### config.mk
export PLATFORM = ihp-sg13g2
export DESIGN_NAME = uart_result_tx
export DESIGN_NICKNAME = d
export VERILOG_FILES = /design/src/rtl/uart_result_tx.sv
export SDC_FILE = /design/constraint.sdc
export NUM_CORES = 1
export LEC_CHECK = 0
export BUFFER_PORTS_ARGS = -buffer_cell sg13g2_buf_2
export CAP_MARGIN = 20
export CORE_MARGIN = 20
export CORE_UTILIZATION = 35
export CTS_CLUSTER_SIZE = 7
export DETAILED_ROUTE_END_ITERATION = 8
export GPL_ROUTABILITY_DRIVEN = 0
export PLACE_DENSITY_LB_ADDON = 0.08
export SLEW_MARGIN = 0
export SYNTH_ARGS = -nofsm -noshare
export SYNTH_HDL_FRONTEND = slang
export SYNTH_SLANG_ARGS = --single-unit
### constraint.sdc
create_clock -name clk -period 1.65 [get_ports clk]
set_input_delay 0.33 -clock clk [delete_from_list [all_inputs] [get_ports clk]]
set_output_delay 0.33 -clock clk [all_outputs]
set_load 0.1 [all_outputs]
### src/rtl/uart_result_tx.sv
// Serialises one framed result or status packet as 8N1 UART and pulses done at frame end.
// Frame: 0xA5, payload bytes, XOR checksum of the payload bytes.
//
// state     | meaning
// IDLE      | line high, waiting for an accepted start request
// START_BIT | driving the start bit (0) of the current byte
// DATA_BITS | driving data bits 0..7, LSB first
// STOP_BIT  | driving the stop bit (1); then the next byte or DONE
// DONE      | one-cycle done pulse, busy low, a new request may be accepted
module uart_result_tx #(
  parameter int CLKS_PER_BIT = 868,
  parameter int NUM_WORDS    = 3,
  parameter int WORD_W       = 16
) (
  input  logic                          clk,
  input  logic                          reset,
  input  logic                          UART_start,
  input  logic [1:0]                    UART_input_sel,
  input  logic [NUM_WORDS*WORD_W-1:0]   result_words,
  input  logic [7:0]                    status_in,
  output logic                          tx,
  output logic                          busy,
  output logic                          UART_transmission_done
);

  localparam int NPAY       = NUM_WORDS * WORD_W / 8;
  localparam int BPW        = WORD_W / 8;
  localparam int NBYTES_MAX = 2 + NPAY;
  localparam int IDXW       = $clog2(NBYTES_MAX + 1);
  localparam int BAUDW      = $clog2(CLKS_PER_BIT);
  localparam logic [BAUDW-1:0] BAUD_LAST = BAUDW'(CLKS_PER_BIT - 1);
  localparam logic [7:0]       SYNC_BYTE = 8'hA5;
  localparam logic [IDXW-1:0]  LAST_RESULT = IDXW'(NPAY + 1);
  localparam logic [IDXW-1:0]  LAST_STATUS = IDXW'(2);

  typedef enum logic [2:0] {
    IDLE      = 3'd0,
    START_BIT = 3'd1,
    DATA_BITS = 3'd2,
    STOP_BIT  = 3'd3,
    DONE      = 3'd4
  } state_t;

  state_t                r_state;
  logic [BAUDW-1:0]      r_baud;
  logic [2:0]            r_bit_idx;
  logic [IDXW-1:0]       r_byte_idx;
  logic [IDXW-1:0]       r_last_idx;
  logic [7:0]            r_byte;
  logic [7:0]            r_chk;
  logic [NPAY*8-1:0]     r_payload;

  logic                  w_accept;
  logic                  w_sel_status;
  logic [IDXW-1:0]       w_next_idx;
  logic [2:0]            w_bit_next;
  logic [7:0]            w_pay_byte;
  logic [NPAY*8-1:0]     w_result_pay;
  logic [NPAY*8-1:0]     w_status_pay;

  assign w_sel_status = (UART_input_sel == 2'b10);
  assign w_accept     = UART_start && !busy &&
                        ((UART_input_sel == 2'b01) || (UART_input_sel == 2'b10));
  assign w_next_idx   = r_byte_idx + IDXW'(1);
  assign w_bit_next   = r_bit_idx + 3'd1;

  // Payload is stored in transmit order: word 0 first, each word MSB byte first.
  always_comb begin
    w_result_pay = '0;
    for (int w = 0; w < NUM_WORDS; w++) begin
      for (int b = 0; b < BPW; b++) begin
        w_result_pay[(w*BPW + b)*8 +: 8] = result_words[w*WORD_W + (BPW-1-b)*8 +: 8];
      end
    end
    w_status_pay      = '0;
    w_status_pay[7:0] = status_in;
  end

  // Byte index n (1..last-1) carries payload byte n-1.
  always_comb begin
    w_pay_byte = 8'h00;
    for (int p = 0; p < NPAY; p++) begin
      if (w_next_idx == IDXW'(p + 1)) w_pay_byte = r_payload[p*8 +: 8];
    end
  end

  always_ff @(posedge clk) begin
    if (reset) begin
      r_state                <= IDLE;
      r_baud                 <= '0;
      r_bit_idx              <= '0;
      r_byte_idx             <= '0;
      r_last_idx             <= '0;
      r_byte                 <= '0;
      r_chk                  <= '0;
      r_payload              <= '0;
      tx                     <= 1'b1;
      busy                   <= 1'b0;
      UART_transmission_done <= 1'b0;
    end else begin
      UART_transmission_done <= 1'b0;
      case (r_state)
        IDLE, DONE: begin
          if (w_accept) begin
            r_state    <= START_BIT;
            r_baud     <= '0;
            r_bit_idx  <= '0;
            r_byte_idx <= '0;
            r_byte     <= SYNC_BYTE;
            r_chk      <= 8'h00;
            r_payload  <= w_sel_status ? w_status_pay : w_result_pay;
            r_last_idx <= w_sel_status ? LAST_STATUS : LAST_RESULT;
            tx         <= 1'b0;
            busy       <= 1'b1;
          end else begin
            r_state <= IDLE;
            tx      <= 1'b1;
          end
        end
        START_BIT: begin
          if (r_baud == BAUD_LAST) begin
            r_baud    <= '0;
            r_bit_idx <= '0;
            tx        <= r_byte[0];
            r_state   <= DATA_BITS;
          end else begin
            r_baud <= r_baud + BAUDW'(1);
          end
        end
        DATA_BITS: begin
          if (r_baud == BAUD_LAST) begin
            r_baud <= '0;
            if (r_bit_idx == 3'd7) begin
              r_bit_idx <= '0;
              tx        <= 1'b1;
              r_state   <= STOP_BIT;
            end else begin
              r_bit_idx <= w_bit_next;
              tx        <= r_byte[w_bit_next];
            end
          end else begin
            r_baud <= r_baud + BAUDW'(1);
          end
        end
        STOP_BIT: begin
          if (r_baud == BAUD_LAST) begin
            r_baud <= '0;
            if (r_byte_idx == r_last_idx) begin
              r_byte_idx             <= '0;
              r_state                <= DONE;
              busy                   <= 1'b0;
              UART_transmission_done <= 1'b1;
            end else begin
              // Checksum folds in each payload byte as it is loaded.
              r_byte_idx <= w_next_idx;
              r_state    <= START_BIT;
              tx         <= 1'b0;
              if (w_next_idx == r_last_idx) begin
                r_byte <= r_chk;
              end else begin
                r_byte <= w_pay_byte;
                r_chk  <= r_chk ^ w_pay_byte;
              end
            end
          end else begin
            r_baud <= r_baud + BAUDW'(1);
          end
        end
        default: begin
          r_state <= IDLE;
          tx      <= 1'b1;
          busy    <= 1'b0;
        end
      endcase
    end
  end

endmodule

* After elaboration in Yosys (flattened, before gate mapping)
Index checks and enable logic that the tools add are counted.
** Cells by class
- Equality and inequality tests :: 24
- Reductions and logical operators :: 21
- Order comparisons :: 1
- Bitwise gates (word level) :: 4
- $add $sub $neg :: 3
- Muxes and demuxes :: 51
** Operator list (number)
- 8-bit 2-to-1 mux :: 14
- 48-bit 2-to-1 mux :: 1
- 8-bit one-hot mux with 2 select lines :: 2
- 3-bit 2-to-1 mux :: 10
- 10-bit 2-to-1 mux :: 2
- 10-bit one-hot mux with 2 select lines :: 1
- 4-bit AND reduction :: 5
- 2-bit inequality test (second input constant) :: 8
- 4-bit by 3-bit equality test with 1-bit output (second input constant) :: 3
- 1-bit 2-to-1 mux :: 12
- 4-bit 2-to-1 mux :: 3
- 3-bit one-hot mux with 4 select lines :: 1
- 10-bit by 1-bit adder with 10-bit output (second input constant) :: 1
- 10-bit equality test (second input constant) :: 1
- 3-bit one-hot mux with 3 select lines :: 1
- 4-bit by 2-bit equality test with 1-bit output (second input constant) :: 2
- 4-bit equality test :: 2
- 4-bit one-hot mux with 2 select lines :: 1
- 8-bit XOR :: 1
- 3-bit by 2-bit equality test with 1-bit output (second input constant) :: 2
- 3-bit equality test (second input constant) :: 2
- 3-bit OR reduction :: 2
- 5-bit AND reduction :: 1
- 4-bit by 1-bit adder with 4-bit output (second input constant) :: 1
- other kinds (19) :: 25
** Word-level totals
- Flip-flop bits (word level) :: 91
- Logic and storage cells :: 115
- Output and inout bits :: 3
- Input port bits :: 61

* Longest topological paths before layout
Gate-level depths: netlist of run 1.
- Depth in word-level cells :: 13
- Mapped depth :: 10
- Gate-level depth less buffers :: 6

* Worst setup path after synthesis of run 1
OpenSTA, ideal clock, no wires.
- Kind :: register -> register
- Start point :: register busy
- End point :: register r_chk[5]
- Buffers on the path :: 2
- Stages on the path, launching flop included :: 9
- Clock period less this slack :: 1.332 ns
- Setup slack :: 0.318 ns
- Arrival time :: 1.206 ns
- Library setup time :: 0.125 ns
- Required time :: 1.525 ns
- Cell sequence :: dfrbpq_1 inv_1 and4_1 buf_2 nor2_2 or3_1 buf_4 or3_1 a21oi_2
** On the way
- Longest elaborated chain between the ends :: 5
** Ends and longest elaborated chain
- from (decl) :: line 22 : output logic busy,
- from (signal assigned) :: line 98 : busy <= 1'b0;
- from (signal assigned) :: line 114 : busy <= 1'b1;
- from (signal assigned) :: line 151 : busy <= 1'b0;
- 1-bit logical NOT :: line 62 : assign w_accept = UART_start && !busy &&
- 1-bit logical AND (2 in series) :: line 62
- 2-bit inequality test (no source line)
- 5-bit AND reduction (no source line)
- to (signal assigned) :: line 162 : r_chk <= r_chk ^ w_pay_byte;
- to (decl) :: line 50 : logic [7:0] r_chk;
Every way passes these cells.
A chain may end at the register's enable or synchronous reset.

* Worst setup path in the final report of run 1
- Start point :: register r_byte_idx[0]
- End point :: register r_chk[3]
** On the way
- Longest elaborated chain between the ends :: 13
- Elaborated cells between the ends (all ways) :: 23
- Classes of those cells :: add/sub: 1; eq/ne: 10; mux: 10; bitwise: 1; reduce/logical: 1
** Ends and longest elaborated chain
- from (decl) :: line 47 : logic [IDXW-1:0] r_byte_idx;
- from (signal assigned) :: line 155 : r_byte_idx <= w_next_idx;
- 4-bit by 1-bit adder with 4-bit output :: line 64 : assign w_next_idx = r_byte_idx + IDXW'(1);
- 4-bit by 1-bit equality test with 1-bit output :: line 83 : if (w_next_idx == IDXW'(p + 1)) w_pay_byte = r_payload[p*8 +: 8];
- 8-bit 2-to-1 mux (6 in series) :: line 83
- 8-bit XOR :: line 162
- 8-bit 2-to-1 mux :: line 158 : if (w_next_idx == r_last_idx) begin
- 8-bit 2-to-1 mux :: line 148 : if (r_byte_idx == r_last_idx) begin
- 8-bit 2-to-1 mux :: line 146 : if (r_baud == BAUD_LAST) begin
- 8-bit one-hot mux with 2 select lines :: line 102 : case (r_state)
Parallel ways exist; a longest one is shown, timed or not. The select of a mux whose other input is x is not followed.

==> results of run 1 <==
## power by group
part	internal, W	switching [W]
Clock	0.00146	0.000693
Sequential	0.00306	0.0000491
Combinational	0.000160	0.000219
## cell usage in the layout (no fill, tap or decap), types with 12 or more instances in the layout
cell | netlist | layout
dfrbpq_1 | 89 | 89
tiehi | 1 | 89
buf_2 | 18 | 68
inv_1 | 52 | 59
buf_1 | 21 | 52
nor2_1 | 46 | 46
a22oi_1 | 46 | 46
a21oi_1 | 34 | 34
o21ai_1 | 27 | 27
nand2_1 | 26 | 26
nor3_1 | 23 | 23
nand3b_1 | 21 | 21
mux2_1 | 16 | 16
buf_16 | 0 | 16
nand2b_1 | 12 | 12
nand3_1 | 12 | 12
## worst max-delay path: cells and delay by family, from the launching register on
kind | cells | cell delay [ps]
AND/OR/NAND/NOR | 3 | 360
AO/OA/AOI/OAI | 2 | 190
buffers and inverters | 3 | 470
XOR/XNOR | 1 | 140
flip-flops | 1 | 210
## area by class of cell
cell class	count	area, um^2
fillers	1519	13600
flip-flops and latches	89	4360
multi-input cells	355	3680
repair buffers	125	1100
clock buffers	17	749
tie cells	89	646
inverters	52	283
clock inverters	7	38.1
## worst max-delay path by stage
| stage | startpoint | to | slack (ps) | depth (start not counted) |
|---|---|---|---|---|
| 2_1_floorplan | busy | r_chk[5] | 320 | 8 |
| 3_3_place_gp | UART_input_sel[1] | r_chk[6] | 120 | 7 |
| 3_5_place_dp | UART_input_sel[1] | r_payload[37] | 100 | 9 |
| 4_1_cts | r_byte_idx[2] | r_byte[3] | 160 | 8 |
| 5_1_grt | r_byte_idx[0] | r_chk[3] | 50 | 9 |
| 6_report | r_byte_idx[0] | r_chk[3] | 180 | 9 |
## cells in the mapped netlist (all sizes together), types with 9 or more instances
cell | n | area, um^2
dfrbpq | 89 | 4360
inv | 52 | 283
nor2 | 48 | 356
a22oi | 46 | 499
buf | 46 | 445
a21oi | 38 | 367
nand2 | 27 | 200
o21ai | 27 | 245
nor3 | 25 | 241
nand3b | 21 | 267
mux2 | 16 | 290
nand2b | 12 | 109
nand3 | 12 | 109
nor2b | 11 | 99.8
and2 | 10 | 90.7
nand4 | 9 | 98.0
or2 | 9 | 81.6
## state kept, by name (all words and copies together) (netlist names), 2 cells and up
signal / count
r_last_idx: 2
r_bit_idx: 3
r_baud: 10
r_byte: 8
r_chk: 8
r_payload: 48
r_byte_idx: 4
r_state: 3
## kinds of logic (layout without fill, tap and decap cells)
family	Yosys count	after routing
simple gates	202	202
compound gates	122	122
buf+inv	98	201
flops	89	89
mux	17	17
xor+xnor	14	14
other cells	1	89
## routing by layer
| metal | GRT usage (%) | part of all wire, % | wire (um) |
|---|---|---|---|
| Metal2 | 16.7 | 57 | 10500 |
| Metal3 | 9.81 | 42 | 7610 |
| Metal4 | 0 | 0.90 | 165 |
| Metal5 | 0 | 0 | 0 |
## metrics by stage
stage                     cell area, um^2  power [W]  utilization (%)  cells  setup slack, ps
after detailed placement            10100    0.00351             41.2    710             97.7
final                               10900    0.00564             44.4    734              183
after global routing                10900    0.00583             44.4    734             48.2
after global placement              10100    0.00351             41.2    710              118
after floorplan                      9410    0.00336                -    631              318
after CTS                           10900    0.00570             44.4    734              159
==> results.cfg, run 1 <==
[worst_setup_path]
crit_fanout = 7
cp.required_ps = 1840
crit_chain = buf_1 -> buf_1 -> nand3b_1 -> o21ai_1 -> a221oi_1 -> buf_1 -> nor4_1 -> xnor2_1 -> nor2_1
r2r_start = r_byte_idx[0]
start_kind = register
ff2ff_path_depth = 9
crit_path_frequent_cell = buf_1
worst_path_max_delay_cell = dfrbpq_1
critPathKind = register to register
max_stage_delay_ps = 210
r2r_end = r_chk[3]
ff2ff_setup_slack_ps = 180
worstPathArrival_ps = 1650
crit_path_end_kind = register

[hold_path]
min_to = r_payload[40]
holdCritPathClass = primary input to register
worstHoldStart = result_words[32]
hold-path-cell-count = 3

[global_routing]
grt_pass1_vias = 4358
grt_max_degree = 17
grt_overflow_total = 0
grt.total_usage_pct = 6.43
grt_pass1_wl_um = 28300
grt_antenna_before_repair = 0

[drt]
drtIter0Drc = 174
ant_nets = 0
dr.pass1.iters = 4
drc = 0
avgRoutedWirePerCell_um = 24.9
viasPerCell = 5.52
wl_um = 18300
vias = 4051

[synth]
synth_compound_area_share_pct = 14.4
synth_xor_area_share_pct = 2.32
syn_inst = 543
syn-mean-instance-area_um2 = 16.2
synth_comb_area_leader = simple AND/OR/NAND/NOR gates
yosysSeqAreaShare_pct = 49.7
synth_simple_gate_area_share_pct = 21.5
yosys_warnings = 1
netlist_area_mm2 = 0.00878
synthFlopType = dfrbpq_1
ys_ff_latch = 89
yosysUniqueCellTypes = 35
synth_mux_area_share_pct = 3.74

[floorplan]
initial_utilization_pct = 35.9
fp.dieArea_mm2 = 0.0393
tap_cells = 0
core_area_mm2 = 0.0245
fp.dieW_um = 198
row_count = 41
die_h_um = 198
ios = 64

[sta]
layout_worst_path_cycle_share_pct = 88.9
fin_crit_ps = 1470
slew_viol_final = 0
tns_ps = 0
slew_headroom_pct = 83.7
rsz0062_at_grt = false
hold_ws_ps = 219
drv_fanout = 1
worst_clock_skew_ps = 2.86
fmaxAchievable_ghz = 0.682
setup_viol = 0
tightest_slew_ps = 409
hold_viol = 0

[placed_design]
dp_hpwl_um = 14700
numPortBuffers = 63

[cts]
cts_resized = 0
cts.sinks = 89
clk_pin_slew_ps = 30
tritoncts = done
cts_setup_buffers = 0
htree_levels = 4
clock-root-buffer = buf_8
clk_path_buf_depth = 2
insertion_delay_ps = 300
cts_buffers = 17
holdBufCountCts = 0

[final_layout]
fin_nets = 790
num_antenna_cells = 0
area_delta_synth_final_pct = 23.8
drive_gt1_share_pct = 13.5

[status]
outcome = complete, but fails checks
violations = max-fanout violations

[flow_run]
cap_violations = 0

[power]
ir_drop_mv = 6.06
leakage_nw = 897
power-per-cell-area_mw_per_mm2 = 520
Power figures use the tool's default switching activity.
==> run 2: changes to the inputs <==
--- a/config.mk
+++ b/config.mk
@@ -6,12 +6,12 @@
 export NUM_CORES = 1
 export LEC_CHECK = 0
 export BUFFER_PORTS_ARGS = -buffer_cell sg13g2_buf_2
-export CAP_MARGIN = 20
 export CORE_MARGIN = 20
 export CORE_UTILIZATION = 35
 export CTS_CLUSTER_SIZE = 7
 export DETAILED_ROUTE_END_ITERATION = 8
 export GPL_ROUTABILITY_DRIVEN = 0
+export GPL_TIMING_DRIVEN = 0
 export PLACE_DENSITY_LB_ADDON = 0.08
 export SLEW_MARGIN = 0
 export SYNTH_ARGS = -nofsm -noshare
==> run 2 against run 1 <==
  * The run still ends with max-fanout violations unresolved
  * Die area unchanged
  * Fmax fell by 5.7%
  * Worst hold slack worse by 5.3 ps
  * First-iteration DRC count decreased by 5.7%
  * Routed wire length increased by 4.5%
  * Flip-flop and latch count unchanged
  * Total power grew 0.19%
  * Combinational power rose by 4%
  * Clock skew increased by 12 ps
  * Non-clock buffer count up 21
  * Sequential power barely moved
  * Critical path type unchanged
  * Highest routed layer unchanged
==> results.cfg, run 2 (synthesized netlist as in run 1, its figures left out) <==
[sta]
fin_ws_ps = 93.4
hold_viol = 0
fmaxAchievable_ghz = 0.642
layout_worst_path_cycle_share_pct = 94.3
drv_fanout = 1
fin_crit_ps = 1560
slew_viol_final = 0
rsz0062_at_grt = true
slew_headroom_pct = 82.9
setup_viol = 0
tightest_slew_ps = 428
worst_clock_skew_ps = 15.2

[global_routing]
grt_pass1_vias = 4461
grt_pass1_wl_um = 29700
grt_overflow_total = 0
grt_antenna_before_repair = 0
grt_max_degree = 17
grt.total_usage_pct = 6.74

[drt]
drc = 0
viasPerCell = 5.48
vias = 4139
ant_nets = 0
dr.pass1.iters = 4
avgRoutedWirePerCell_um = 25.3
wl_um = 19100
drtIter0Drc = 164

[worst_setup_path]
r2r_start = r_byte_idx[1]
max_stage_delay_ps = 170
ff2ff_path_depth = 11
r2r_end = r_byte[5]
crit_cells = 11
start_kind = register
crit_path_frequent_cell = buf_2
worst_path_max_delay_cell = dfrbpq_1
crit_path_end_kind = register
crit_fanout = 8
crit_family = buffers and inverters
ff2ff_setup_slack_ps = 90
worstPathArrival_ps = 1730
crit_start = r_byte_idx[1]
cp.required_ps = 1830
crit_buf_inv = 6
critPathKind = register to register
crit_chain = buf_4 -> buf_2 -> buf_2 -> buf_2 -> buf_2 -> nand2_1 -> o21ai_1 -> a221oi_1 -> buf_2 -> a221oi_1 -> nand2b_1
cp-endpoint = r_byte[5]

[final_layout]
fin_nets = 811
finish.utilization_pct = 45.4
regMostFlops = r_payload
layout_common_cells = buf_2, dfrbpq_1, tiehi
design_area_mm2 = 0.0111
area_delta_synth_final_pct = 26.7
drive_gt1_share_pct = 17.6
top_regs = r_payload: 48 flops, r_baud: 10 flops
largest_register_ffs = 48
final_common_cell = buf_2
finalNonFillerCells = 755
num_antenna_cells = 0

[placed_design]
placed_cells = 724
numPortBuffers = 62
dpl_cell_area_mm2 = 0.0102
dp_hpwl_um = 15400
dp_slack_ps = -113

[cts]
tritoncts = done
clk_path_buf_depth = 2
clock-root-buffer = buf_8
cts_buffers = 17
htree_levels = 4
clk_pin_slew_ps = 30
cts.sinks = 89
insertion_delay_ps = 310

[hold_path]
holdCritPathClass = primary input to register

[status]
outcome = complete, but fails checks
violations = max-fanout violations

[floorplan]
row_count = 41
initial_utilization_pct = 35.9
tap_cells = 0
fp.dieW_um = 198
ios = 64
fp.dieArea_mm2 = 0.0393
die_h_um = 198
core_area_mm2 = 0.0245

[power]
ir_drop_mv = 13.1
leakage_nw = 887
power-per-cell-area_mw_per_mm2 = 509

[flow_run]
cap_violations = 0
run 2: cell types whose count changed in the layout (fill, tap and decap cells not counted):
| cell | before | now |
|---|---|---|
| nor3_2 | 2 | 4 |
| nor3_1 | 23 | 21 |
| inv_1 | 59 | 58 |
| nor4_2 | 0 | 2 |
| inv_2 | 0 | 1 |
| nand2b_2 | 0 | 1 |
| nand2b_1 | 12 | 11 |
| buf_8 | 5 | 4 |
| buf_2 | 68 | 92 |
| buf_4 | 1 | 6 |
| nor4_1 | 3 | 1 |
| buf_1 | 52 | 45 |
run 2: power by group:
| part | switching [W] | internal, W |
|---|---|---|
| Clock | 0.000690 | 0.00146 |
| Combinational | 0.000229 | 0.000164 |
| Sequential | 0.0000487 | 0.00306 |
run 2: worst reg2reg max path: cells and delay by family, from the launching register on:
kind | cells | stage delay (ps)
AOI/OAI and AO/OA | 3 | 380
buffers and inverters | 6 | 690
DFF | 1 | 170
and+or+nand+nor | 2 | 180
run 2: per-stage QoR:
stage	hold slack, ps	power, W	setup TNS, ps
2_1_floorplan	273	0.00336	0
3_3_place_gp	291	0.00350	0
3_5_place_dp	292	0.00352	-495
4_1_cts	202	0.00571	0
5_1_grt	161	0.00586	-46.0
6_report	214	0.00565	0
run 2: worst min path at each step:
stage / endpoint / startpoint / cells after the start
4_1_cts: r_payload[45] / result_words[37] / 3
2_1_floorplan: r_byte[7] / r_byte[7] / 2
3_3_place_gp: r_payload[39] / r_payload[39] / 2
6_report: r_payload[38] / result_words[46] / 3
3_5_place_dp: r_byte[5] / r_byte[5] / 2
5_1_grt: r_payload[8] / result_words[0] / 3
run 2: final cells by class:
class	instances	area, um^2
fillers	1495	13400
inverters	52	285
flip-flops and latches	89	4360
tie cells	89	646
repair buffers	100	869
plain buffers	46	450
multi-input cells	355	3720
clock buffers	17	749
clock inverters	7	38.1
run 2: timing repair:
item,4_1_cts,5_1_grt
hold endpoints to repair,0,0
pin swaps,2,6
endpoints found under the setup margin,4,16
gates resized for setup,5,14
setup buffers,2,5
hold buffers,0,0
run 2: layer usage:
| metal | track usage, % | wire (um) | up-vias |
|---|---|---|---|
| Metal4 | 0 | 352 | 0 |
| Metal5 | 0 | 0 | - |
| Metal3 | 10.2 | 7950 | 53 |
| Metal1 | - | - | 2279 |
| Metal2 | 17.6 | 10800 | 1807 |
==> run 3: changes to the inputs <==
==> constraint.sdc (replaced) <==
create_clock -name clk -period 1.8 [get_ports clk]
set_input_delay 0.36 -clock clk [delete_from_list [all_inputs] [get_ports clk]]
set_output_delay 0.36 -clock clk [all_outputs]
set_load 0.1 [all_outputs]
==> run 3 against run 2 <==
  * The run still ends with max-fanout violations unresolved
  * Worst hold slack better by 28 ps
  * Worst setup slack improved by 22 ps
  * Global-route usage about the same
  * Cell area fell by 0.75%
  * Non-clock buffer count shrank 5
  * Core utilization is 0.34 points lower
  * Sequential share of layout area is 0.30 points higher
  * Critical endpoint unchanged
  * Register-to-register slack better by 20 ps
  * First-iteration DRC count shrank 1.8%
  * Routed wire length down 0.28%
==> results.cfg, run 3 (synthesized netlist as in run 1, its figures left out) <==
[status]
outcome = complete, but fails checks
violations = max-fanout violations

[final_layout]
area_delta_synth_final_pct = 25.8
n_fill_cell = 1492
top_regs = r_payload: 48 flops, r_baud: 10 flops
finish.utilization_pct = 45.1
seqCellArea_mm2 = 0.00436
regMostFlops = r_payload
drive_gt1_share_pct = 16.0
finalNonFillerCells = 750
largest_register_ffs = 48
fin_nets = 806
layout_common_cells = dfrbpq_1, tiehi, buf_2
num_antenna_cells = 0
multi_input_area_mm2 = 0.00371

[cts]
clock-root-buffer = buf_8
cts_buffers = 17
clk_path_buf_depth = 2
holdBufCountCts = 0
cts.sinks = 89
tritoncts = done
clk_pin_slew_ps = 30
htree_levels = 4
insertion_delay_ps = 310

[sta]
slew_headroom_pct = 83.2
hold_ws_ps = 241
worst_clock_skew_ps = 15.4
layout_worst_path_cycle_share_pct = 93.6
setup_viol = 0
drv_fanout = 1
fin_ws_ps = 115
fin_crit_ps = 1680
hold_viol = 0
fmaxAchievable_ghz = 0.594
slew_viol_final = 0
tns_ps = 0
tightest_slew_ps = 422

[power]
power-per-cell-area_mw_per_mm2 = 469
ir_drop_mv = 5.65
leakage_nw = 892

[placed_design]
dp_hpwl_um = 15400
dp_slack_ps = 36.8
placed_cells = 724
numPortBuffers = 62

[drt]
avgRoutedWirePerCell_um = 25.4
ant_nets = 0
drtIter0Drc = 161
wl_um = 19000
dr.pass1.iters = 4
vias = 4135
drc = 0
viasPerCell = 5.51

[floorplan]
fp.dieArea_mm2 = 0.0393
tap_cells = 0
core_area_mm2 = 0.0245
die_h_um = 198
initial_utilization_pct = 35.9
fp.dieW_um = 198
ios = 64
row_count = 41

[worst_setup_path]
start_kind = register
crit_chain = buf_2 -> buf_1 -> and2_1 -> a22oi_1 -> o21ai_1 -> buf_2 -> buf_1 -> nor2_1 -> a221oi_1 -> nand2b_1
cp.required_ps = 1980
ff2ff_setup_slack_ps = 120
worstPathArrival_ps = 1860
critPathKind = register to register
crit_path_end_kind = register
max_stage_delay_ps = 210
crit_fanout = 8
worst_path_max_delay_cell = dfrbpq_1

[global_routing]
grt_overflow_total = 0
grt_antenna_before_repair = 0
grt.total_usage_pct = 6.71
grt_max_degree = 17
grt_pass1_vias = 4451
grt_pass1_wl_um = 29500

[flow_run]
cap_violations = 0

[hold_path]
holdCritPathClass = primary input to register
[run 3: where the power goes]
part / switching [W] / internal [W]
clock network: 0.000633 / 0.00134
registers: 0.0000443 / 0.00280
logic: 0.000207 / 0.000148
[run 3: final cells by class]
cell class / count / share of cell area (%)
buffer: 46 / 4.03
clock buffer: 17 / 6.79
clock inverter: 7 / 0.345
inverter: 52 / 2.56
multi-input combinational: 355 / 33.6
sequential: 89 / 39.5
tie: 89 / 5.85
timing repair buffer: 95 / 7.33
[run 3: repair_timing]
item	in CTS	in global routing
endpoints found under the setup margin	0	7
setup buffers	0	2
resized for setup	0	5
[run 3: metal layers]
metal,vias to the layer above,GRT usage [%],routed length (um)
Metal4,0,0,332
Metal3,42,10.2,7970
Metal2,1825,17.4,10700
Metal1,2268,-,-
Metal5,-,0,0
[run 3: per-stage QoR]
stage | cell area (um^2) | total power (W)
2_1_floorplan | 9410 | 0.00308
3_3_place_gp | 9980 | 0.00320
3_5_place_dp | 10200 | 0.00323
4_1_cts | 11000 | 0.00523
5_1_grt | 11000 | 0.00536
6_report | 11000 | 0.00518
[run 3: critical path, delay by kind of cell, from the launching register on]
| kind | cells | cell delay [ps] |
|---|---|---|
| compound gates | 3 | 430 |
| simple gates | 3 | 330 |
| flops | 1 | 210 |
| buf+inv | 4 | 580 |
[run 3: path summary, 6_finish.rpt]
check | startpoint | endpoint | cells past startpoint
hold / removal | result_words[46] | r_payload[38] | 3
hold reg to reg | r_byte[2] | r_byte[2] | 2
setup / recovery | r_byte_idx[3] | r_byte[5] | 10
setup reg to reg | r_byte_idx[3] | r_byte[5] | 10
